==> src/rtl/flasher_pkg.sv <==
// Shared constants and types for the light-flasher datapath: mode codes, rate
// exponent width, counter sizing and the light state encoding.
package flasher_pkg;

  localparam int unsigned MODE_W        = 3;
  localparam int unsigned RATE_W        = 2;
  localparam int unsigned MAX_SHIFT     = 3;
  localparam int unsigned TICKS_PER_SEC = 2 ** MAX_SHIFT;
  // Must hold the longest half-period, 2**(2*MAX_SHIFT) ticks.
  localparam int unsigned CNT_W         = 7;

  typedef logic [MODE_W-1:0] mode_t;

  // Master FSM state codes; 6 and 7 behave as OFF.
  localparam mode_t OFF1   = 3'd0;
  localparam mode_t ON     = 3'd1;
  localparam mode_t OFF2   = 3'd2;
  localparam mode_t FLASH1 = 3'd3;
  localparam mode_t OFF3   = 3'd4;
  localparam mode_t FLASH2 = 3'd5;

  typedef enum logic {
    LightOff,
    LightOn
  } light_e;

  function automatic logic is_flash_mode(mode_t m);
    return (m == FLASH1) || (m == FLASH2);
  endfunction

endpackage

==> src/rtl/flash_timer_ctrl_if.sv <==
// Bus between master_fsm (master) and the flash timing controller (slave):
// mode code, shift pulses and base tick in; light drive, status and rates out.
interface flash_timer_ctrl_if;
  import flasher_pkg::*;

  logic              tick;
  mode_t             mode;
  logic              shift_left1;
  logic              shift_right1;
  logic              shift_left2;
  logic              shift_right2;
  logic              light;
  logic              flash_active;
  logic [RATE_W-1:0] rate1;
  logic [RATE_W-1:0] rate2;

  modport master (
    output tick, mode, shift_left1, shift_right1, shift_left2, shift_right2,
    input  light, flash_active, rate1, rate2
  );

  modport slave (
    input  tick, mode, shift_left1, shift_right1, shift_left2, shift_right2,
    output light, flash_active, rate1, rate2
  );

endinterface

==> src/rtl/flash_rate_reg.sv <==
// Saturating up/down exponent register. Up and down together is a no-op;
// o_changed flags a step that will actually move the value on the next edge.
module flash_rate_reg import flasher_pkg::*; #(
  parameter int unsigned WIDTH   = RATE_W,
  parameter int unsigned MAX_VAL = MAX_SHIFT
) (
  input  logic             clk,
  input  logic             reset_n,
  input  logic             i_up,
  input  logic             i_down,
  output logic [WIDTH-1:0] o_rate,
  output logic             o_changed
);

  logic [WIDTH-1:0] r_rate;
  logic [WIDTH-1:0] w_rate_nxt;
  logic             w_up;
  logic             w_down;

  assign w_up      = i_up & ~i_down & (r_rate != WIDTH'(MAX_VAL));
  assign w_down    = i_down & ~i_up & (r_rate != '0);
  assign o_changed = w_up | w_down;
  assign o_rate    = r_rate;

  // Next exponent: one step toward the requested end, clamped at 0 and MAX_VAL.
  always_comb begin
    w_rate_nxt = r_rate;
    if (w_up) begin
      w_rate_nxt = r_rate + WIDTH'(1);
    end else if (w_down) begin
      w_rate_nxt = r_rate - WIDTH'(1);
    end
  end

  // Exponent register; only reset clears it, mode changes never do.
  always_ff @(posedge clk or negedge reset_n) begin
    if (!reset_n) begin
      r_rate <= '0;
    end else begin
      r_rate <= w_rate_nxt;
    end
  end

endmodule

==> src/rtl/flash_timer_ctrl.sv <==
// Flash timing controller: holds the two flash-rate exponents, counts the 8 Hz
// base tick and drives the LED. Master FSM only sequences modes; all timing is here.
// Optional build macro FLASH_PHASE_RESET_EN: an effective rate change in the
// active flash mode restarts the on-phase with a cleared counter.
module flash_timer_ctrl #(
  parameter int unsigned MAX_SHIFT = flasher_pkg::MAX_SHIFT,
  parameter int unsigned CNT_W     = flasher_pkg::CNT_W
) (
  input logic               clk,
  input logic               reset_n,
  flash_timer_ctrl_if.slave bus
);
  import flasher_pkg::*;

  mode_t             w_mode;
  logic              w_is_f1;
  logic              w_is_f2;
  logic              w_flash;
  logic              w_entry;
  logic              w_phase_rst;
  logic [RATE_W-1:0] w_rate1;
  logic [RATE_W-1:0] w_rate2;
  logic              w_chg1;
  logic              w_chg2;
  logic [CNT_W-1:0]  w_base;
  logic [CNT_W-1:0]  w_period;
  logic [CNT_W-1:0]  w_last;
  logic [CNT_W-1:0]  w_cnt_nxt;
  light_e            w_light_nxt;

  logic [CNT_W-1:0]  r_cnt;
  mode_t             r_prev_mode;
  light_e            r_light;
  logic              r_flash_active;

  assign w_mode  = bus.mode;
  assign w_is_f1 = (w_mode == FLASH1);
  assign w_is_f2 = (w_mode == FLASH2);
  assign w_flash = is_flash_mode(w_mode);
  // Any change of mode into a flash mode (including FLASH1 <-> FLASH2) restarts it.
  assign w_entry = w_flash && (w_mode != r_prev_mode);

  // FLASH1: right pulse slows (exponent up). FLASH2: left pulse speeds (exponent up).
  flash_rate_reg #(
    .WIDTH   (RATE_W),
    .MAX_VAL (MAX_SHIFT)
  ) u_rate1 (
    .clk       (clk),
    .reset_n   (reset_n),
    .i_up      (bus.shift_right1),
    .i_down    (bus.shift_left1),
    .o_rate    (w_rate1),
    .o_changed (w_chg1)
  );

  flash_rate_reg #(
    .WIDTH   (RATE_W),
    .MAX_VAL (MAX_SHIFT)
  ) u_rate2 (
    .clk       (clk),
    .reset_n   (reset_n),
    .i_up      (bus.shift_left2),
    .i_down    (bus.shift_right2),
    .o_rate    (w_rate2),
    .o_changed (w_chg2)
  );

`ifdef FLASH_PHASE_RESET_EN
  assign w_phase_rst = (w_is_f1 & w_chg1) | (w_is_f2 & w_chg2);
`else
  logic w_unused_chg;
  assign w_unused_chg = w_chg1 ^ w_chg2;
  assign w_phase_rst  = 1'b0;
`endif

  assign w_base = CNT_W'(1) << MAX_SHIFT;

  // Half-period mux; uses the registered exponent so a same-cycle shift applies next cycle.
  always_comb begin
    w_period = w_base;
    if (w_is_f1) begin
      w_period = w_base << w_rate1;
    end else if (w_is_f2) begin
      w_period = w_base >> w_rate2;
    end
  end

  assign w_last = w_period - CNT_W'(1);

  // Light FSM next state; entry and phase reset take priority over a coincident tick.
  always_comb begin
    w_light_nxt = r_light;
    w_cnt_nxt   = r_cnt;
    if (w_mode == ON) begin
      w_light_nxt = LightOn;
      w_cnt_nxt   = '0;
    end else if (!w_flash) begin
      w_light_nxt = LightOff;
      w_cnt_nxt   = '0;
    end else if (w_entry || w_phase_rst) begin
      w_light_nxt = LightOn;
      w_cnt_nxt   = '0;
    end else if (bus.tick) begin
      // >= rather than == so a shortened period toggles at once instead of wrapping.
      if (r_cnt >= w_last) begin
        w_light_nxt = (r_light == LightOn) ? LightOff : LightOn;
        w_cnt_nxt   = '0;
      end else begin
        w_cnt_nxt = r_cnt + CNT_W'(1);
      end
    end
  end

  // Light state, tick counter, previous mode and registered flash status.
  always_ff @(posedge clk or negedge reset_n) begin
    if (!reset_n) begin
      r_light        <= LightOff;
      r_cnt          <= '0;
      r_prev_mode    <= OFF1;
      r_flash_active <= 1'b0;
    end else begin
      r_light        <= w_light_nxt;
      r_cnt          <= w_cnt_nxt;
      r_prev_mode    <= w_mode;
      r_flash_active <= w_flash;
    end
  end

  assign bus.light        = (r_light == LightOn);
  assign bus.flash_active = r_flash_active;
  assign bus.rate1        = w_rate1;
  assign bus.rate2        = w_rate2;

endmodule

==> src/flat_wrapper.sv <==
// flat-port wrapper written by rule: the top's interface ports become plain ports
module flash_timer_ctrl_flat import flasher_pkg::*;
#(
  parameter int unsigned MAX_SHIFT = flasher_pkg::MAX_SHIFT,
  parameter int unsigned CNT_W     = flasher_pkg::CNT_W
)
  (clk, reset_n, bus_tick, bus_mode, bus_shift_left1, bus_shift_right1, bus_shift_left2, bus_shift_right2, bus_light, bus_flash_active, bus_rate1, bus_rate2);
  flash_timer_ctrl_if bus_i ();
  input logic clk;
  input logic reset_n;
  input wire logic [$bits(bus_i.tick)-1:0] bus_tick;
  input wire logic [$bits(bus_i.mode)-1:0] bus_mode;
  input wire logic [$bits(bus_i.shift_left1)-1:0] bus_shift_left1;
  input wire logic [$bits(bus_i.shift_right1)-1:0] bus_shift_right1;
  input wire logic [$bits(bus_i.shift_left2)-1:0] bus_shift_left2;
  input wire logic [$bits(bus_i.shift_right2)-1:0] bus_shift_right2;
  output wire logic [$bits(bus_i.light)-1:0] bus_light;
  output wire logic [$bits(bus_i.flash_active)-1:0] bus_flash_active;
  output wire logic [$bits(bus_i.rate1)-1:0] bus_rate1;
  output wire logic [$bits(bus_i.rate2)-1:0] bus_rate2;
  assign bus_i.tick = bus_tick;
  assign bus_i.mode = bus_mode;
  assign bus_i.shift_left1 = bus_shift_left1;
  assign bus_i.shift_right1 = bus_shift_right1;
  assign bus_i.shift_left2 = bus_shift_left2;
  assign bus_i.shift_right2 = bus_shift_right2;
  assign bus_light = bus_i.light;
  assign bus_flash_active = bus_i.flash_active;
  assign bus_rate1 = bus_i.rate1;
  assign bus_rate2 = bus_i.rate2;
  flash_timer_ctrl #(.MAX_SHIFT(MAX_SHIFT), .CNT_W(CNT_W)) u_core (.clk(clk), .reset_n(reset_n), .bus(bus_i));
endmodule
==> config.mk <==
export PLATFORM = asap7
export DESIGN_NAME = flash_timer_ctrl_flat
export DESIGN_NICKNAME = d
export VERILOG_FILES = /design/src/rtl/flasher_pkg.sv /design/src/rtl/flash_timer_ctrl_if.sv /design/src/rtl/flash_rate_reg.sv /design/src/rtl/flash_timer_ctrl.sv /design/src/flat_wrapper.sv
export SDC_FILE = /design/constraint.sdc
export NUM_CORES = 1
export LEC_CHECK = 0
export BUFFER_PORTS_ARGS = -buffer_cell BUFx4_ASAP7_75t_R
export CELL_PAD_IN_SITES_DETAIL_PLACEMENT = 0
export CELL_PAD_IN_SITES_GLOBAL_PLACEMENT = 1
export CORE_MARGIN = 0.75
export CORE_UTILIZATION = 45
export CORNER = TC
export DETAILED_ROUTE_END_ITERATION = 7
export HOLD_SLACK_MARGIN = 5.0
export PLACE_DENSITY = 0.78
export SLEW_MARGIN = 20
export SYNTH_ARGS = -nofsm -noshare
export SYNTH_HDL_FRONTEND = slang
export SYNTH_SLANG_ARGS = --single-unit
==> constraint.sdc <==
# times in ps, capacitances in fF
create_clock -name clk -period 299 [get_ports clk]
set_clock_uncertainty 10 [all_clocks]
set_input_delay 14.95 -clock clk [delete_from_list [all_inputs] [get_ports clk]]
set_output_delay 14.95 -clock clk [all_outputs]
set_load 0.5 [all_outputs]
==> asap7_excerpts/config.mk <==
# Some lines of asap7/config.mk
# The design's config.mk overrides what is set with ?=.
export DONT_USE_CELLS          = *x1p*_ASAP7* *xp*_ASAP7*
export DONT_USE_CELLS          += SDF* ICG*
export IO_PLACER_H             ?= M4
export IO_PLACER_V             ?= M5
export MIN_ROUTING_LAYER       ?= M2
export MIN_CLK_ROUTING_LAYER   ?= M4
export MAX_ROUTING_LAYER       ?= M7
==> asap7_excerpts/tech.lef <==
# Some lines of asap7/lef/asap7_tech_1x_201209.lef
LAYER M2
  TYPE ROUTING ;
  DIRECTION HORIZONTAL ;
  WIDTH 0.018 ;
  PITCH 0.045 0.036 ;
END M2
LAYER M3
  TYPE ROUTING ;
  DIRECTION VERTICAL ;
  PITCH 0.036 ;
  WIDTH 0.018 ;
END M3
LAYER M4
  TYPE ROUTING ;
  DIRECTION HORIZONTAL ;
  PITCH 0.048 ;
  WIDTH 0.024 ;
END M4
LAYER M5
  TYPE ROUTING ;
  DIRECTION VERTICAL ;
  PITCH 0.048 ;
  WIDTH 0.024 ;
END M5
LAYER M6
  TYPE ROUTING ;
  DIRECTION HORIZONTAL ;
  PITCH 0.064 ;
  WIDTH 0.032 ;
END M6
LAYER M7
  TYPE ROUTING ;
  DIRECTION VERTICAL ;
  PITCH 0.064 ;
  WIDTH 0.032 ;
  TYPE ROUTING ;
  DIRECTION VERTICAL ;
END M7
# Some lines of asap7/lef/asap7sc7p5t_28_R_1x_220121a.lef
SITE asap7sc7p5t
  CLASS CORE ;
  SIZE 0.054 BY 0.270 ;
END asap7sc7p5t
==> asap7_excerpts/setRC.tcl <==
# Some lines of asap7/setRC.tcl
# Resistance in kohm and capacitance in fF, per um of wire. Final timing uses extracted values instead.
set_layer_rc -layer M2 -resistance 4.62311E-02 -capacitance 1.84542E-01
set_layer_rc -layer M3 -resistance 3.63251E-02 -capacitance 1.53955E-01
set_layer_rc -layer M4 -resistance 2.03083E-02 -capacitance 1.89434E-01
set_layer_rc -layer M5 -resistance 1.93005E-02 -capacitance 1.71593E-01
set_layer_rc -layer M6 -resistance 1.18619E-02 -capacitance 1.76146E-01
set_layer_rc -layer M7 -resistance 1.25311E-02 -capacitance 1.47030E-01
set_wire_rc -signal -resistance 3.23151E-02 -capacitance 1.73323E-01
set_wire_rc -clock -resistance 5.13971E-02 -capacitance 1.44549E-01
==> asap7_excerpts/cells.lib <==
/* Parts of the Liberty data used for synthesis and timing (excerpt, values as in the source). It
   holds, for a selection of cell families, the type with the most instances after synthesis of run
   1. It also covers part of the worst setup path after layout of run 1. Some of that path's arcs
   have their delay table, with only the index points near the path's slews and loads. Where several
   tables fit an arc's edges, the slowest sets its delay; tables that set no delay on this path are
   left out. The other tables are samples, cut to their first index points. All files have the units
   and conditions of the first. Other cells, attributes and tables are omitted. */
/* asap7/lib/NLDM/asap7sc7p5t_AO_RVT_TT_nldm_211120.lib.gz */
library (asap7sc7p5t_AO_RVT_TT_nldm_211120) {
  delay_model : table_lookup;
  capacitive_load_unit (1,ff);
  leakage_power_unit : "1pW";
  time_unit : "1ps";
  voltage_unit : "1V";
  input_threshold_pct_fall : 50;
  input_threshold_pct_rise : 50;
  nom_temperature : 25;
  nom_voltage : 0.7;
  output_threshold_pct_fall : 50;
  output_threshold_pct_rise : 50;
  slew_lower_threshold_pct_fall : 10;
  slew_lower_threshold_pct_rise : 10;
  slew_upper_threshold_pct_fall : 90;
  slew_upper_threshold_pct_rise : 90;
  operating_conditions (PVT_0P7V_25C) {
    process : 1;
    temperature : 25;
    voltage : 0.7;
  }
  lu_table_template (delay_template_7x7_x1) {
    variable_1 : input_net_transition;
    variable_2 : total_output_net_capacitance;
  }
  power_lut_template (power_template_7x7_x1) {
    variable_1 : input_transition_time;
    variable_2 : total_output_net_capacitance;
  }
  cell (AO21x1_ASAP7_75t_R) {
    area : 0.08748;
    leakage_power () {
      value : 121.333;
    }
    pin (Y) {
      direction : output;
      function : "(A1 * A2) + (B)";
      max_capacitance : 46.08;
      internal_power () {
        related_pin : "B";
        when : "(!A1 * !A2)";
        rise_power (power_template_7x7_x1) {
          index_1 ("5, 10, 20");
          index_2 ("0.72, 1.44");
          values ( \
            "0.101072, 0.105126", \
            "0.096912, 0.100737", \
            "0.092836, 0.0960597" \
          );
        }
      }
    }
    pin (A1) {
      direction : input;
      capacitance : 0.556025;
    }
    pin (A2) {
      direction : input;
      capacitance : 0.57002;
    }
    pin (B) {
      direction : input;
      capacitance : 0.570737;
    }
  }
  cell (AO21x2_ASAP7_75t_R) {
    area : 0.10206;
    pin (Y) {
      direction : output;
      function : "(A1 * A2) + (B)";
      max_capacitance : 92.16;
      timing () {
        related_pin : "A2";
        timing_sense : positive_unate;
        timing_type : combinational;
        cell_fall (delay_template_7x7_x1) {
          index_1 ("5, 10, 20");
          index_2 ("1.44, 2.88, 5.76");
          values ( \
            "23.5354, 26.9824, 32.6931", \
            "24.9563, 28.4278, 34.1788", \
            "28.0026, 31.4617, 37.1796" \
          );
        }
      }
    }
    pin (A1) {
      direction : input;
      capacitance : 0.556339;
    }
    pin (A2) {
      direction : input;
      capacitance : 0.5718;
    }
    pin (B) {
      direction : input;
      capacitance : 0.572446;
    }
  }
  cell (AO221x1_ASAP7_75t_R) {
    area : 0.1458;
    pin (Y) {
      direction : output;
      function : "(A1 * A2) + (B1 * B2) + (C)";
      max_capacitance : 46.08;
      timing () {
        related_pin : "B1";
        timing_sense : positive_unate;
        timing_type : combinational;
        when : "(A1 * !A2 * B2 * !C)";
        cell_fall (delay_template_7x7_x1) {
          index_1 ("10, 20");
          index_2 ("0.72, 1.44, 2.88");
          values ( \
            "28.1389, 31.7204, 37.649", \
            "30.8034, 34.3809, 40.309" \
          );
        }
      }
    }
    pin (A1) {
      direction : input;
      capacitance : 0.47191;
    }
    pin (A2) {
      direction : input;
      capacitance : 0.437606;
    }
    pin (B1) {
      direction : input;
      capacitance : 0.517836;
    }
    pin (B2) {
      direction : input;
      capacitance : 0.484954;
    }
    pin (C) {
      direction : input;
      capacitance : 0.481658;
    }
  }
}
/* asap7/lib/NLDM/asap7sc7p5t_INVBUF_RVT_TT_nldm_220122.lib.gz */
library (asap7sc7p5t_INVBUF_RVT_TT_nldm_211120) {
  cell (INVx1_ASAP7_75t_R) {
    area : 0.04374;
    leakage_power () {
      value : 51.1588;
    }
    pin (Y) {
      direction : output;
      function : "!A";
      max_capacitance : 46.08;
    }
    pin (A) {
      direction : input;
      capacitance : 0.619928;
    }
  }
}
/* asap7/lib/NLDM/asap7sc7p5t_OA_RVT_TT_nldm_211120.lib.gz */
library (asap7sc7p5t_OA_RVT_TT_nldm_211120) {
  lu_table_template (delay_template_7x7_x1) {
    variable_1 : input_net_transition;
    variable_2 : total_output_net_capacitance;
  }
  cell (OA211x2_ASAP7_75t_R) {
    area : 0.11664;
    pin (Y) {
      direction : output;
      function : "(A1 * B * C) + (A2 * B * C)";
      max_capacitance : 92.16;
      timing () {
        related_pin : "C";
        timing_sense : positive_unate;
        timing_type : combinational;
        when : "(A1 * A2 * B)";
        cell_fall (delay_template_7x7_x1) {
          index_1 ("10, 20");
          index_2 ("1.44, 2.88");
          values ( \
            "38.6479, 42.7264", \
            "42.104, 46.1781" \
          );
        }
      }
    }
    pin (A1) {
      direction : input;
      capacitance : 0.488092;
    }
    pin (A2) {
      direction : input;
      capacitance : 0.516908;
    }
    pin (B) {
      direction : input;
      capacitance : 0.393812;
    }
    pin (C) {
      direction : input;
      capacitance : 0.404454;
    }
  }
}
/* asap7/lib/NLDM/asap7sc7p5t_SEQ_RVT_TT_nldm_220123.lib */
library (asap7sc7p5t_SEQ_RVT_TT_nldm_220123) {
  lu_table_template (delay_template_7x7) {
    variable_1 : input_net_transition;
    variable_2 : total_output_net_capacitance;
  }
  power_lut_template (passive_power_template_7x1) {
    variable_1 : input_transition_time;
  }
  cell (DFFASRHQNx1_ASAP7_75t_R) {
    area : 0.37908;
    leakage_power () {
      value : 288.555;
    }
    pin (QN) {
      direction : output;
      function : "IQN";
      max_capacitance : 46.08;
      timing () {
        related_pin : "CLK";
        timing_sense : non_unate;
        timing_type : rising_edge;
        cell_fall (delay_template_7x7) {
          index_1 ("20, 40");
          index_2 ("0.72, 1.44, 2.88");
          values ( \
            "57.3852, 63.2169, 72.3062", \
            "63.0432, 68.8819, 77.9739" \
          );
        }
      }
    }
    pin (CLK) {
      direction : input;
      capacitance : 0.462899;
      internal_power () {
        when : "(!D * !RESETN * !SETN * !QN)";
        rise_power (passive_power_template_7x1) {
          index_1 ("5, 10, 20");
          values ( \
            "0.267014, 0.264108, 0.259228" \
          );
        }
      }
    }
    pin (D) {
      direction : input;
      capacitance : 0.561679;
    }
    pin (RESETN) {
      direction : input;
      capacitance : 0.73979;
    }
    pin (SETN) {
      direction : input;
      capacitance : 1.07945;
    }
    ff (IQN,IQNN) {
      clear : "!SETN";
      clocked_on : "CLK";
      next_state : "!D";
      preset : "!RESETN";
    }
  }
}
/* asap7/lib/NLDM/asap7sc7p5t_SIMPLE_RVT_TT_nldm_211120.lib.gz */
library (asap7sc7p5t_SIMPLE_RVT_TT_nldm_211120) {
  lu_table_template (delay_template_7x7_x1) {
    variable_1 : input_net_transition;
    variable_2 : total_output_net_capacitance;
  }
  cell (AND2x4_ASAP7_75t_R) {
    area : 0.1458;
    pin (Y) {
      direction : output;
      function : "(A * B)";
      max_capacitance : 184.32;
      timing () {
        related_pin : "A";
        timing_sense : positive_unate;
        timing_type : combinational;
        cell_fall (delay_template_7x7_x1) {
          index_1 ("20, 40");
          index_2 ("2.88, 5.76, 11.52");
          values ( \
            "24.7494, 27.8549, 33.1097", \
            "31.4456, 34.5488, 39.899" \
          );
        }
      }
    }
    pin (A) {
      direction : input;
      capacitance : 1.02282;
    }
    pin (B) {
      direction : input;
      capacitance : 0.986417;
    }
  }
  cell (AND3x1_ASAP7_75t_R) {
    area : 0.08748;
    leakage_power () {
      value : 100.76;
    }
    pin (Y) {
      direction : output;
      function : "(A * B * C)";
      max_capacitance : 46.08;
    }
    pin (A) {
      direction : input;
      capacitance : 0.589755;
    }
    pin (B) {
      direction : input;
      capacitance : 0.553015;
    }
    pin (C) {
      direction : input;
      capacitance : 0.55229;
    }
  }
  cell (OR4x1_ASAP7_75t_R) {
    area : 0.10206;
    pin (Y) {
      direction : output;
      function : "(A) + (B) + (C) + (D)";
      max_capacitance : 46.08;
      timing () {
        related_pin : "D";
        timing_sense : positive_unate;
        timing_type : combinational;
        cell_fall (delay_template_7x7_x1) {
          index_1 ("5, 10");
          index_2 ("0.72, 1.44");
          values ( \
            "36.674, 40.7448", \
            "37.6846, 41.7428" \
          );
        }
      }
    }
    pin (A) {
      direction : input;
      capacitance : 0.596175;
    }
    pin (B) {
      direction : input;
      capacitance : 0.551855;
    }
    pin (C) {
      direction : input;
      capacitance : 0.547777;
    }
    pin (D) {
      direction : input;
      capacitance : 0.567232;
    }
  }
}
The excerpt's cells in the synthesized netlist of run 1
instances and area
  cell                           count  total area (um2)
  INVx1                          17     0.744
  DFFASRHQNx1                    15     5.686
  AO21x1                         9      0.787
  AND3x1                         7      0.612
  OR4x1                          5      0.510
  OA211x2                        4      0.467
  AO221x1                        3      0.437
  AND2x4                         1      0.146
  AO21x2                         1      0.102
  types not in the excerpt (22)  42     4.695
  all cells                      104    14.186

Cell delays on the worst setup path of the routed design of run 1
Extracted parasitics: loads include the wires, and delays are computed at the effective capacitance, not at the whole load.

start of the path
  path kind = register to register
  launch clock arrival = 43.4 ps

arcs
  cell         timing arc  edge in and out  wire delay to the input (ps)  input slew (ps)  fanout  load capacitance (fF)  arc delay (ps)  output arrival (ps)
  DFFASRHQNx1  CLK to QN   rise to fall     0.0                           27.8             2       1.79                   67.6            111.0
  AND2x4       A to Y      fall to fall     0.1                           30.8             1       0.62                   25.9            137.0
  OR4x1        D to Y      fall to fall     0.0                           6.7              2       1.22                   39.8            176.9
  AO221x1      B1 to Y     fall to fall     0.1                           17.5             1       0.57                   29.4            206.4
  AO22x2       A1 to Y     fall to fall     0.0                           11.8             5       3.31                   32.7            239.2
  AO21x2       A2 to Y     fall to fall     0.2                           18.2             4       2.60                   30.2            269.6
  OA211x2      C to Y      fall to fall     0.2                           16.3             1       0.82                   39.1            308.8

end of the path
  data arrival time = 308.9 ps
  data required time = 326.9 ps
  slack = 17.9 ps

==> results of run 1 <==
stage by stage:
step / instances / util [%] / instance area [um^2] / power (mW) / setup WS (ps)
2_1_floorplan: 118 / - / 14.8 / 0.106 / 12.3
3_3_place_gp: 175 / 58.9 / 17.7 / 0.133 / 26.4
3_5_place_dp: 175 / 58.9 / 17.7 / 0.134 / 24.0
4_1_cts: 192 / 63.0 / 18.9 / 0.170 / 17.2
5_1_grt: 192 / 63.0 / 18.9 / 0.176 / 9.67
6_report: 192 / 63.0 / 18.9 / 0.168 / 17.9
layout make-up:
type                       instances  share of cell area, %
timing repair buffer              31                   14.5
inverter                          20                   5.08
tap                               40                   6.16
multi-input combinational         67                   39.2
clock buffer                       4                   1.54
tie                               15                   3.47
sequential                        15                   30.0
final timing paths:
kind	end	from	slack (ps)	cells past startpoint
worst max-delay path	u_core.r_cnt[4]$_DFFE_PN0P_	u_core.u_rate2.o_rate[1]$_DFFE_PN0P_	18	6
worst min-delay path	u_core.u_rate2.o_rate[1]$_DFFE_PN0P_	bus_shift_left2	6	4
worst max register to register	u_core.r_cnt[4]$_DFFE_PN0P_	u_core.u_rate2.o_rate[1]$_DFFE_PN0P_	18	6
worst min register to register	u_core.bus.light$_DFFE_PN0P_	u_core.bus.light$_DFFE_PN0P_	55	1
max in group asynchronous	u_core.u_rate1.o_rate[0]$_DFFE_PN0P_	reset_n	241	4
min in group asynchronous	u_core.r_cnt[0]$_DFFE_PN0P_	reset_n	15	4
synthesized netlist by cell type (all sizes together):
master / count / area (um^2)
OAI21: 3 / 0.350
DFFASRHQN: 15 / 5.69
OR3: 3 / 0.262
AOI211: 2 / 0.350
OR2: 2 / 0.233
OR5: 1 / 0.117
TIEHI: 1 / 0.0437
AND2: 6 / 0.583
AOI21: 2 / 0.233
OA22: 1 / 0.146
AND3: 7 / 0.612
AND4: 2 / 0.233
AO22: 2 / 0.277
NAND2: 2 / 0.175
OA211: 4 / 0.467
BUF: 1 / 0.0729
OR4: 6 / 0.627
OA21: 3 / 0.306
AOI22: 1 / 0.146
XOR2: 3 / 0.481
XNOR2: 2 / 0.321
NOR2: 2 / 0.175
AO21: 10 / 0.889
INV: 20 / 0.962
AO221: 3 / 0.437
state kept, by name, summed over array words and instances (netlist names):
name,count
u_core.bus.flash_active,1
u_core.bus.light,1
u_core.r_cnt,6
u_core.r_prev_mode,3
u_core.u_rate1.o_rate,2
u_core.u_rate2.o_rate,2
per-layer routing:
metal	vias up	part of all wire, %	GRT usage (%)
M7	-	0	0
M6	0	0	0
M5	0	4.9	3.13
M4	15	4.9	1.76
M3	38	49	14.2
M2	603	41	14.9
M1	446	-	-
where the power goes:
group,leakage [nW],switching [mW],internal [mW]
clock,0.273,0.0189,0.0136
combinational,10.9,0.0308,0.0440
sequential,2.47,0.00763,0.0536
total,13.6,0.0573,0.111
worst reg2reg max path: cells and delay by family (launching register included):
family	cells	stage delay (ps)
simple gates	2	66
compound gates	4	132
flops	1	68
cell families (layout without fill, tap and decap cells):
logic type             Yosys count  in the layout  synth area share (%)
other                            1             15                 0.308
AO/OA/AOI/OAI                   31             31                  25.4
XOR/XNOR                         5              5                  5.65
AND/OR/NAND/NOR                 31             31                  21.3
flip-flops                      15             15                  40.1
buffers and inverters           21             55                  7.30
==> results.cfg, run 1 <==
[global_routing]
grt_overflow_total = 0
grt_max_degree = 16
grt_pass1_vias = 1104
track_usage_pct = 6.95
grt_first_pass_wirelength_um = 442

[layout]
fill_cells = 178
multi_input_area_um2 = 7.42
nets = 163
final_cell_mix = INVx1, BUFx2, BUFx4, DFFASRHQNx1, TIEHIx1
area.growth.synth_to_final_pct = 33.4
post_route_cells_drive_above_1_share_pct = 42.1
seq_area_um2 = 5.69
num_antenna_cells = 0

[floorplanning]
die_w_um = 7.11
core-area_um2 = 30.0
die-height_um = 7.11
io_pins = 16
dieArea_um2 = 50.6
rows = 20
start_util_pct = 47.2

[power]
power_density_nw_per_um2 = 8900
power.leakage_nw = 13.6
peakVddDrop_uv = 4930

[clocking]
htreeDepth = 1
cts_tree = built
clock_tree.buffer_depth = 2
cts_sinks = 15
cts_made_buffers = 3
clock_latency_ps = 44
cts_root_buffer = BUFx2
ctsResizeCount = 0
cts_setup_buffers = 0
clkSlewWorstSetupHoldPaths_ps = 28
holdBufCountCts = 13

[sta]
slew_headroom_pct = 79.7
tns_ps = 0
slew_violations = 0
clock.fmax_mhz = 3560
fin_crit_ps = 281
worst_slew_pin_slew_ps = 64.9
finalHoldViolCount = 0
whs_ps = 6.47
setup_viol = 0
rsz0062_at_grt = false
finalCritPeriodShare_pct = 94.0

[run]
drv_cap = 0

[worst_setup_path]
setup.worst_path.end_class = flop
cp_num_buf_inv = 0
max_stage_delay_ps = 68
slowest_stage = DFFASRHQNx1
crit_family = compound AO/OA/AOI/OAI gates
worstSetupPathType = flop to flop
start_kind = flop
crit_chain = AND2x4, OR4x1, AO221x1, AO22x2, AO21x2, OA211x2
worst_ep_required_time_ps = 327
crit_path_max_fanout = 5
crit_arrival_ps = 309

[routing]
wl_m4_um = 12
via_count = 1102
drc = 0
first_pass_iters = 2
wirelength_m2_um = 102
wl_per_cell_um = 1.29
drt-total-wl_um = 247
avgViaCountPerCell = 5.74
drtAntennaViolNets = 0
drtIter0Drc = 23
wl_m3_um = 120

[logic_synthesis]
yosysSeqAreaShare_pct = 40.1
synth_cells = 104
synth_area_um2 = 14.2
synth.avg_cell_area_um2 = 0.136
ys_seq_elements = 15
yosys_warnings = 1
ys_types = 31

[worst_hold_path]
hold_path_class = primary input to flop

[placement]
io_buffers = 15
detailed_place_hpwl_um = 193
gp_congestion = 0.501

[run_status]
status = complete, no violations
Power figures use the tool's default switching activity.
==> run 2: changes to the inputs <==
CORE_ASPECT_RATIO = 1.75   (was not set)
==> results.cfg, run 2 (synthesis results as in run 1) <==
[power]
intPower_mw = 0.123
power.leakage_nw = 14.4
peakVddDrop_uv = 2230
p_switching_mw = 0.0592
switching_share_pct = 32.6
p_comb_share_pct = 41.9
seq_power_share_pct = 33.8
power_density_nw_per_um2 = 9160
p_clk_share_pct = 24.3

[worst_hold_path]
hold_path_class = primary input to flop
hold_start = bus_shift_right2

[worst_setup_path]
startpoint = u_core.u_rate2.o_rate[1]$_DFFE_PN0P_
start_kind = flop
worst_ep_required_time_ps = 329
crit_arrival_ps = 309
setup.worst_path.end_class = flop
crit_path_max_fanout = 5
worstSetupPathType = flop to flop
r2r-start = u_core.u_rate2.o_rate[1]$_DFFE_PN0P_

[routing]
first_pass_iters = 2
drt-total-wl_um = 276
via_count = 1129
drtAntennaViolNets = 0
avgViaCountPerCell = 5.35
wl_per_cell_um = 1.31
drtIter0Drc = 19
drc = 0

[layout]
largest-register = u_core.r_cnt
num_antenna_cells = 0
final_cell_mix = BUFx2, INVx1, BUFx4, DFFASRHQNx1, TIEHIx1
seq_area_um2 = 5.69
fin_area_um2 = 19.8
layout_commonest_cell = BUFx2
fill_cells = 169
reg_top3 = u_core.r_cnt x6, u_core.r_prev_mode x3
post_route_cells_drive_above_1_share_pct = 43.9
area.growth.synth_to_final_pct = 39.9
nets = 168
multi_input_area_um2 = 7.42
largest_reg_flops = 6
fin_cells = 211

[sta]
worst_slew_pin_slew_ps = 67.6
slew_headroom_pct = 78.9
fin_crit_ps = 279
clock.fmax_mhz = 3580
setup_viol = 0
slew_violations = 0
rsz0062_at_grt = false
finalCritPeriodShare_pct = 93.3
whs_ps = 7.78
tns_ps = 0
finalHoldViolCount = 0

[clocking]
clkSlewWorstSetupHoldPaths_ps = 28
cts_made_buffers = 3
htreeDepth = 1
cts_setup_buffers = 0
cts_root_buffer = BUFx2
cts_tree = built
clock_tree.buffer_depth = 2
cts_sinks = 15
clock_latency_ps = 44

[floorplanning]
dieArea_um2 = 51.3
die_w_um = 5.74
start_util_pct = 46.2
rows = 27
io_pins = 16
core-area_um2 = 30.7
die-height_um = 8.93

[global_routing]
grt_max_degree = 16
grt_use_m4_pct = 1.63
use_m3_pct = 17.4
grt_overflow_total = 0
track_usage_pct = 7.26
grt_pass1_vias = 1122
grt_first_pass_wirelength_um = 475
grtUsagem2_pct = 12.8
busiest_layer = M3

[run]
drv_cap = 0

[placement]
post_dp_cell_area_um2 = 18.2
dp_cells = 190
io_buffers = 15
detailed_place_hpwl_um = 218
gp_congestion = 0.527

[run_status]
status = complete, no violations
-- run 2: changes by cell type in the layout (fill, tap and decap cells not counted), sizes merged --
| cell | delta |
|---|---|
| BUF | +5 |
-- run 2: worst paths after layout --
check                                                        to  slack (ps)  depth (start not counted)
setup / recovery                    u_core.r_cnt[4]$_DFFE_PN0P_          20                          6
hold / removal             u_core.u_rate2.o_rate[1]$_DFFE_PN0P_           8                          4
setup reg to reg                    u_core.r_cnt[4]$_DFFE_PN0P_          20                          6
hold reg to reg                    u_core.bus.light$_DFFE_PN0P_          57                          1
max in group asynchronous           u_core.r_cnt[2]$_DFFE_PN0P_         243                          4
min in group asynchronous       u_core.r_prev_mode[0]$_DFF_PN0_          14                          4
-- run 2: final cells by class --
type	count	share of cell area [%]
clock buffers	4	2.13
inverters	20	4.85
multi-input cells	67	37.4
flip-flops and latches	15	28.7
well taps	54	7.94
tie cells	15	3.31
repair buffers	36	15.7
-- run 2: stage by stage --
stage,total power [mW],util [%],setup slack [ps]
final,0.182,64.6,20.0
after global routing,0.189,64.6,14.5
after CTS,0.182,64.1,21.3
after detailed placement,0.134,59.2,24.2
after global placement,0.134,59.2,26.9
after floorplan,0.106,-,12.3
-- run 2: what timing repair did --
item | in CTS | in global routing
hold endpoints to repair | 22 | 2
hold buffers | 15 | 2
gates resized for setup | 0 | 0
-- run 2: routing by layer --
| metal | vias to the layer above | routed length, um |
|---|---|---|
| M3 | 48 | 162 |
| M6 | 0 | 0 |
| M2 | 615 | 90 |
| M7 | - | 0 |
| M4 | 10 | 14 |
| M1 | 456 | - |
| M5 | 0 | 7 |
-- run 2: power by group through the flow --
stage               registers (mW)  logic, mW  clock network, mW
detailed placement          0.0630     0.0714                  0
CTS                         0.0615     0.0758             0.0450
finish                      0.0615     0.0761             0.0443
floorplan                   0.0637     0.0423                  0
global route                0.0622     0.0800             0.0470
global placement            0.0628     0.0709                  0
-- run 2: worst max-delay path, cell delays in order (launching register included) --
cell and delay [ps]:
DFFASRHQNx1 67, AND2x4 26, OR4x1 40, AO221x1 30, AO22x2 33, AO21x2 31
OA211x2 39
